==> src/rtl/alu_op_sequencer.sv <==
// alu_op_sequencer: byte-stream command front end driving a 4-op ALU with an accumulator for chained ops
module alu_op_sequencer #(
  parameter int SETTLE_CYCLES = 1
) (
  input  logic       clk,
  input  logic       rst,
  input  logic [7:0] in_data,
  input  logic       in_valid,
  output logic       in_ready,
  output logic [7:0] out_data,
  output logic       out_valid,
  input  logic       out_ready,
  output logic [1:0] alu_sel,
  output logic       alu_oe,
  output logic [7:0] alu_a,
  output logic [7:0] alu_b,
  input  logic [7:0] alu_result,
  output logic       busy
);
  typedef enum logic [2:0] {IDLE, LOAD_A, LOAD_B, EXEC, RESP} state_t;
  state_t     state;
  logic [7:0] acc;
  logic [3:0] cnt;
  // in_ready is high exactly in IDLE/LOAD_A/LOAD_B, so in_valid alone marks a transfer there
  always_ff @(posedge clk) begin
    if (rst) begin
      state     <= IDLE;
      in_ready  <= 1'b1;
      out_valid <= 1'b0;
      busy      <= 1'b0;
      alu_oe    <= 1'b0;
      alu_sel   <= 2'b00;
      alu_a     <= 8'h00;
      alu_b     <= 8'h00;
      out_data  <= 8'h00;
      acc       <= 8'h00;
      cnt       <= 4'd0;
    end else begin
      case (state)
        IDLE: if (in_valid) begin
          alu_sel <= in_data[1:0];
          busy    <= 1'b1;
          if (in_data[2]) begin
            alu_a <= acc;
            state <= LOAD_B;
          end else state <= LOAD_A;
        end
        LOAD_A: if (in_valid) begin
          alu_a <= in_data;
          state <= LOAD_B;
        end
        LOAD_B: if (in_valid) begin
          alu_b    <= in_data;
          cnt      <= 4'd0;
          in_ready <= 1'b0;
          alu_oe   <= 1'b1;
          state    <= EXEC;
        end
        EXEC: if (cnt == 4'(SETTLE_CYCLES - 1)) begin
          out_data  <= alu_result;
          acc       <= alu_result;
          alu_oe    <= 1'b0;
          out_valid <= 1'b1;
          state     <= RESP;
        end else cnt <= cnt + 4'd1;
        RESP: if (out_ready) begin
          out_valid <= 1'b0;
          in_ready  <= 1'b1;
          busy      <= 1'b0;
          state     <= IDLE;
        end
        default: state <= IDLE;
      endcase
    end
  end
endmodule

==> config.mk <==
export PLATFORM = asap7
export DESIGN_NAME = alu_op_sequencer
export DESIGN_NICKNAME = d
export VERILOG_FILES = /design/src/rtl/alu_op_sequencer.sv
export SDC_FILE = /design/constraint.sdc
export NUM_CORES = 1
export LEC_CHECK = 0
export BUFFER_PORTS_ARGS = -buffer_cell BUFx2_ASAP7_75t_R
export CAP_MARGIN = 30
export CELL_PAD_IN_SITES_DETAIL_PLACEMENT = 1
export CELL_PAD_IN_SITES_GLOBAL_PLACEMENT = 1
export CORE_MARGIN = 0.5
export CORE_UTILIZATION = 41
export CORNER = TC
export DETAILED_ROUTE_END_ITERATION = 10
export PLACE_DENSITY = 0.77
export SETUP_SLACK_MARGIN = 2.0
export SLEW_MARGIN = 20
export SYNTH_ARGS = -nofsm -noshare
export SYNTH_HDL_FRONTEND = slang
export SYNTH_SLANG_ARGS = --single-unit
==> constraint.sdc <==
# times in ps, capacitances in fF
create_clock -name clk -period 280 [get_ports clk]
set_input_delay 42 -clock clk [delete_from_list [all_inputs] [get_ports clk]]
set_output_delay 42 -clock clk [all_outputs]
set_load 1 [all_outputs]
==> results of run 1 <==
critical path: cells and delay by family, from the launching register on:
| kind | cells | cell delay [ps] |
|---|---|---|
| buffers and inverters | 2 | 49 |
| AOI/OAI and AO/OA | 2 | 79 |
| DFF | 1 | 61 |
| and+or+nand+nor | 1 | 58 |
cells in the final DEF, fill, tap and decap left out, drive strengths merged:
cell type / netlist / routed
NOR2: 5 / 5
NAND2: 30 / 30
NAND3: 1 / 1
OA221: 1 / 1
AOI22: 1 / 1
AOI21: 2 / 2
AND2: 3 / 3
AO32: 2 / 2
OR3: 6 / 6
AOI211: 1 / 1
XOR2: 1 / 1
XNOR2: 1 / 1
OA21: 13 / 13
OA22: 1 / 1
AND3: 4 / 4
DFFHQN: 37 / 37
INV: 39 / 39
AND4: 2 / 2
BUF: 11 / 63
OR4: 1 / 1
AO21: 11 / 11
OAI21: 2 / 2
OA211: 29 / 29
OR2: 2 / 2
through the flow:
step / std cells / total power [W] / instance area (um2)
floorplan: 206 / 0.000271 / 26.1
global placement: 309 / 0.000292 / 31.0
detailed placement: 309 / 0.000293 / 31.0
CTS: 316 / 0.000369 / 31.6
global route: 316 / 0.000380 / 31.6
finish: 316 / 0.000367 / 31.6
final timing paths:
| check | startpoint | to | slack, ps | depth (start not counted) |
|---|---|---|---|---|
| max reg2reg | state[2] | state[1] | 32 | 5 |
| min | rst | alu_oe | 12 | 3 |
| max | state[2] | state[1] | 32 | 5 |
| min reg2reg | out_valid | out_valid | 58 | 1 |
cell families (layout without fill, tap and decap cells):
group	after synthesis	in the layout	synth area share
DFF	37	37	0.414
and+or+nand+nor	54	54	0.194
xor gates and xnor gates	2	2	0.0123
buffers and inverters	50	102	0.109
AOI/OAI and AO/OA	63	63	0.271
registers in the layout, summed over array words and instances (netlist names):
| register | cells |
|---|---|
| acc | 8 |
| alu_a | 8 |
| alu_b | 8 |
| alu_oe | 1 |
| alu_sel | 2 |
| busy | 1 |
| cnt | 4 |
| in_ready | 1 |
| out_valid | 1 |
| state | 3 |
final cells by class:
cell class,instances,area share
flip-flops and latches,37,0.341
multi-input cells,119,0.394
repair buffers,57,0.137
clock buffers,6,0.0180
inverters,39,0.0567
well taps,58,0.0535
per-layer routing:
metal / GRT usage / share of wire / wire, um / vias up
M7: 0 / 0 / 0 / -
M6: 0 / 0 / 0 / 0
M5: 0.0351 / 0.042 / 21 / 0
M4: 0.0268 / 0.063 / 32 / 34
M3: 0.158 / 0.48 / 242 / 77
M2: 0.185 / 0.41 / 209 / 997
M1: - / - / - / 788
report_power, final:
group	switching, W	internal, W
Sequential	0.0000105	0.000177
Combinational	0.0000495	0.0000487
Clock	0.0000481	0.0000332
==> results_tabular.tex, run 1 <==
\begin{tabular}{lr}
\hline
Metric & Value \\
\hline
\multicolumn{2}{l}{\textbf{Status}} \\
Run status & completed \\
\multicolumn{2}{l}{\textbf{Logic synthesis}} \\
Synth top cells by count & DFFHQNx1\_ASAP7\_75t\_R (37), INVx1\_ASAP7\_75t\_R (37), NAND2x1\_ASAP7\_75t\_R (29), OA211x2\_ASAP7\_75t\_R (29), OA21x2\_ASAP7\_75t\_R (13) \\
Library cell occupying the most area in the post-synthesis netlist & DFFHQNx1\_ASAP7\_75t\_R \\
Async S/R FF share, synth & 0 \\
Post-synth design cell area & 26.1 um2 \\
Flip-flop and latch count after synthesis & 37 \\
Sequential area share after synthesis & 0.414 \\
Unique masters post-synth & 30 \\
Average size of a mapped cell & 0.127 um2 \\
Cell count after synthesis & 206 \\
Share of Yosys cell area claimed by the top area cell type & 0.414 \\
Net Count, Synth & 226 \\
Yosys warning count & 1 \\
Synth top area cells & DFFHQNx1\_ASAP7\_75t\_R (41\%), OA211x2\_ASAP7\_75t\_R (13\%), NAND2x1\_ASAP7\_75t\_R (9.7\%) \\
Predominant post-synthesis flop cell & DFFHQNx1\_ASAP7\_75t\_R \\
\multicolumn{2}{l}{\textbf{Floorplan}} \\
IO Pins & 50 \\
Core ar. & 61.7 um2 \\
Die Area & 80.6 um2 \\
Horiz. Die Dim & 8.98 um \\
Std cell rows & 29 \\
Die Y & 8.98 um \\
Initial Utilization & 0.423 \\
\multicolumn{2}{l}{\textbf{Critical path}} \\
Critical Path Slowest Stage Cell & DFFHQNx1\_ASAP7\_75t\_R \\
Required time of the critical path & 332 ps \\
Crit path DAT & 300 ps \\
CP Class & reg2reg \\
Critical path fanouts, max & 9 \\
Startpoint kind of the worst setup timing path & flop \\
CP endpoint kind & flop \\
Cell repeated most along the worst path & OA211x2\_ASAP7\_75t\_R \\
Worst path cell trace & BUFx3 -> INVx5 -> OR4x2 -> OA211x2 -> OA211x2 \\
Largest incremental delay on the critical path & 61 ps \\
\multicolumn{2}{l}{\textbf{Flow run}} \\
Max\_cap viols & 0 \\
\multicolumn{2}{l}{\textbf{Detailed routing}} \\
Final wirelength & 506 um \\
DR vias/cell & 6.00 \\
Post-route DRC violation count & 0 \\
First DRT Iteration DRCs & 13 \\
Detail-routed net length per standard cell & 1.60 um \\
Number of antenna-violating nets in the routed design & 0 \\
Initial DRT Pass Iterations & 2 \\
Routed via count & 1896 \\
\multicolumn{2}{l}{\textbf{STA}} \\
Post-route clock period utilization & 0.886 \\
Final worst hold slack & 11.7 ps \\
Final worst setup slack & 31.8 ps \\
Count of endpoints failing hold in the final timing report & 0 \\
Final-report setup violation count & 0 \\
Number of pins exceeding their max-slew limit in the final report & 0 \\
Min Tclk post-route & 248 ps \\
Worst clock skew & 4.83 ps \\
Highest achievable clock rate & 4.03 GHz \\
Slew at the pin with the worst max-slew slack & 116 ps \\
Summed negative setup slack over all endpoints & 0 ps \\
Max transition margin & 0.637 \\
RSZ-0062 raised after global routing & no \\
\multicolumn{2}{l}{\textbf{Clocking}} \\
Clock insertion delay at the later pin of the skew report & 52 ps \\
Inserted Clock Buffers & 5 \\
Hold-fix buffers at CTS & 1 \\
CTS clock-pin slew for the worst setup and hold paths & 33 ps \\
Num Clock Sinks & 37 \\
Clock tree from TritonCTS & done \\
Post-CTS Resized & 0 \\
Buffer count from post-CTS setup fixing & 0 \\
Level count of the clock H-tree & 2 \\
Root buffer cell & BUFx2\_ASAP7\_75t\_R \\
Maximum clock path buffer count & 2 \\
\multicolumn{2}{l}{\textbf{Finish}} \\
Share of cells above drive strength 1 & 0.465 \\
\# fillers & 448 \\
Utilization of the core after routing & 0.512 \\
Post-layout net count & 279 \\
Area Overhead vs Synth & 21.2\% \\
Multi-input combinational cell area & 12.5 um2 \\
Diodes inserted & 0 \\
Sequential cell area in the final layout & 10.8 um2 \\
\multicolumn{2}{l}{\textbf{Power}} \\
Worst-case vdd ir drop & 0.00208 V \\
Power density normalized to cell area & 11600 nW/um2 \\
Total leakage power & 30.4 nW \\
\multicolumn{2}{l}{\textbf{Placed design}} \\
HPWL after detailed placement & 391 um \\
Weighted congestion reported at the end of routability-driven placement & 0.506 \\
Number of port buffers & 49 \\
Pre-CTS worst setup slack & 33.9 ps \\
\multicolumn{2}{l}{\textbf{Min path}} \\
Class of the tightest hold or removal check & in2reg \\
\multicolumn{2}{l}{\textbf{Global routing}} \\
Number of global-route vias before repair & 1824 \\
Total congestion overflow after global routing & 0 \\
Global-route wire length before repair & 812 um \\
Largest net degree at the start of global routing & 19 \\
Overall routing resource usage & 0.0829 \\
\hline
\end{tabular}
Power figures use the tool's default switching activity.
==> run 2, diff against run 1 <==
Settings changed: CORE_UTILIZATION 41 to 37, PLACE_DENSITY 0.77 to 0.73.
Clock period 280 ps to 200 ps, I/O delays scaled along.
==> run 2 against run 1 <==
Compared with the run above:
- the run now ends with negative setup slack unresolved
- routed wire length rose by 4.2%
- sequential share of layout area is 3.6 points lower
- non-clock buffer count grew 27
- register-to-register slack worse by 48 ps
- via count rose by 6.2%
- first-iteration DRC count grew to 2.8 times the previous value
- critical path depth increased by 1
- clock skew increased by 0.26 ps
- highest routed layer unchanged
- die area rose by 9.6%
- maximum frequency grew 15%
- cell area is 12% higher
- sequential power grew 39%
==> results_tabular.tex, run 2 (same netlist as run 1, synthesis figures left out) <==
\begin{tabular}{lr}
\hline
Metric & Value \\
\hline
\multicolumn{2}{l}{\textbf{Status}} \\
Failing checks & negative setup slack \\
Run status & finished, violations left \\
\multicolumn{2}{l}{\textbf{STA}} \\
RSZ-0062 raised after global routing & yes \\
Count of endpoints failing hold in the final timing report & 0 \\
Max transition margin & 0.831 \\
Slew at the pin with the worst max-slew slack & 54.0 ps \\
Post-route clock period utilization & 1.08 \\
Worst clock skew & 5.10 ps \\
Highest achievable clock rate & 4.62 GHz \\
Number of pins exceeding their max-slew limit in the final report & 0 \\
Final-report setup violation count & 36 \\
Final worst hold slack & 5.07 ps \\
Final worst setup slack & -16.4 ps \\
Min Tclk post-route & 216 ps \\
\multicolumn{2}{l}{\textbf{Clocking}} \\
Inserted Clock Buffers & 5 \\
Maximum clock path buffer count & 2 \\
Level count of the clock H-tree & 2 \\
Clock tree from TritonCTS & done \\
Num Clock Sinks & 37 \\
Root buffer cell & BUFx2\_ASAP7\_75t\_R \\
Clock insertion delay at the later pin of the skew report & 53 ps \\
CTS clock-pin slew for the worst setup and hold paths & 35 ps \\
\multicolumn{2}{l}{\textbf{Placed design}} \\
Number of port buffers & 49 \\
HPWL after detailed placement & 407 um \\
Total cell area at the placement stage & 33.2 um2 \\
Weighted congestion reported at the end of routability-driven placement & 0.521 \\
Number of cells after detailed placement & 331 \\
Pre-CTS worst setup slack & -18.2 ps \\
\multicolumn{2}{l}{\textbf{Critical path}} \\
CP Class & reg2reg \\
Critical path fanouts, max & 16 \\
Crit path DAT & 257 ps \\
CP endpoint kind & flop \\
Startpoint kind of the worst setup timing path & flop \\
Required time of the critical path & 240 ps \\
\multicolumn{2}{l}{\textbf{Floorplan}} \\
Die Area & 88.3 um2 \\
Initial Utilization & 0.387 \\
Core ar. & 67.4 um2 \\
Std cell rows & 30 \\
Horiz. Die Dim & 9.40 um \\
IO Pins & 50 \\
Die Y & 9.40 um \\
\multicolumn{2}{l}{\textbf{Detailed routing}} \\
Routed via count & 2014 \\
First DRT Iteration DRCs & 36 \\
Final wirelength & 527 um \\
Initial DRT Pass Iterations & 2 \\
Number of antenna-violating nets in the routed design & 0 \\
DR vias/cell & 5.82 \\
Post-route DRC violation count & 0 \\
Detail-routed net length per standard cell & 1.52 um \\
\multicolumn{2}{l}{\textbf{Finish}} \\
Area Overhead vs Synth & 35.5\% \\
Share of cells above drive strength 1 & 0.545 \\
\# fillers & 523 \\
Post-layout instance count excluding filler cells & 346 \\
Post-route cell area & 35.3 um2 \\
Most frequent standard cell in the layout excluding fill and tap cells & BUFx2\_ASAP7\_75t\_R \\
Post-layout net count & 306 \\
Commonest cells after routing, fill and taps aside & BUFx2\_ASAP7\_75t\_R (57), INVx1\_ASAP7\_75t\_R (37), DFFHQNx1\_ASAP7\_75t\_R (37) \\
Diodes inserted & 0 \\
Registers with the most flip-flops & acc x8, alu\_a x8, alu\_b x8 \\
\multicolumn{2}{l}{\textbf{Power}} \\
Worst-case vdd ir drop & 0.00374 V \\
Switch share & 0.299 \\
Power density normalized to cell area & 15500 nW/um2 \\
Power after layout & 0.000549 W \\
Combinational share of power & 0.325 \\
Part of the power in registers & 0.475 \\
Total leakage power & 38.1 nW \\
Switching power total & 0.000164 W \\
Share of power burned in the clock network & 0.200 \\
Internal power & 0.000385 W \\
\multicolumn{2}{l}{\textbf{Global routing}} \\
Number of global-route vias before repair & 1931 \\
Total congestion overflow after global routing & 0 \\
Overall routing resource usage & 0.0761 \\
Global-route wire length before repair & 855 um \\
Largest net degree at the start of global routing & 17 \\
\multicolumn{2}{l}{\textbf{Min path}} \\
Class of the tightest hold or removal check & in2reg \\
\multicolumn{2}{l}{\textbf{Flow run}} \\
Max\_cap viols & 0 \\
\hline
\end{tabular}
run 2: power by group through the flow:
| stage | clock, W | sequential, W | combinational [W] |
|---|---|---|---|
| 6_report | 0.000110 | 0.000261 | 0.000179 |
| 2_1_floorplan | 0 | 0.000268 | 0.000114 |
| 3_5_place_dp | 0 | 0.000270 | 0.000164 |
| 3_3_place_gp | 0 | 0.000270 | 0.000163 |
| 4_1_cts | 0.000111 | 0.000260 | 0.000175 |
| 5_1_grt | 0.000116 | 0.000262 | 0.000188 |
run 2: critical path, cell delays in order, from the launching register on:
cell	delay, ps
DFFHQNx1_ASAP7_75t_R	63
BUFx3_ASAP7_75t_R	25
NAND2x2_ASAP7_75t_R	9
OR3x1_ASAP7_75t_R	33
BUFx6f_ASAP7_75t_R	28
NAND2x1_ASAP7_75t_R	14
OA211x2_ASAP7_75t_R	27
run 2: through the flow:
| stage | TNS (ps) | util |
|---|---|---|
| detailed placement | -316 | 0.494 |
| CTS | -378 | 0.515 |
| global placement | -255 | 0.494 |
| global route | -651 | 0.525 |
| floorplan | -381 | - |
| finish | -420 | 0.525 |
run 2: routing by layer:
layer | track usage | wire, um
M3 | 0.147 | 245
M5 | 0.0165 | 15
M7 | 0 | 0
M2 | 0.177 | 228
M4 | 0.0289 | 37
M6 | 0 | 0
run 2: worst paths after layout:
kind	slack (ps)	cells after the start	endpoint	start
setup / recovery	-16	6	alu_b[7]	state[2]
hold / removal	5	2	acc[2]	alu_result[2]
setup reg to reg	-16	6	alu_b[7]	state[2]
hold reg to reg	53	1	out_valid	out_valid
run 2: repair_timing:
item | in CTS | in global routing
setup endpoints to repair | 35 | 35
pin swaps | 17 | 11
hold buffers | 1 | 0
endpoints found under the hold margin | 1 | 0
resized for setup | 11 | 6
setup buffers | 2 | 3
cloned | 2 | 0
run 2: final cells by class:
class / count / area (um2) / share of cell area
Clock buffer: 7 / 0.554 / 0.0157
Inverter: 39 / 1.79 / 0.0507
Multi-Input combinational cell: 119 / 12.9 / 0.366
Sequential cell: 37 / 10.8 / 0.305
Tap cell: 60 / 1.75 / 0.0495
Timing Repair Buffer: 84 / 7.54 / 0.213
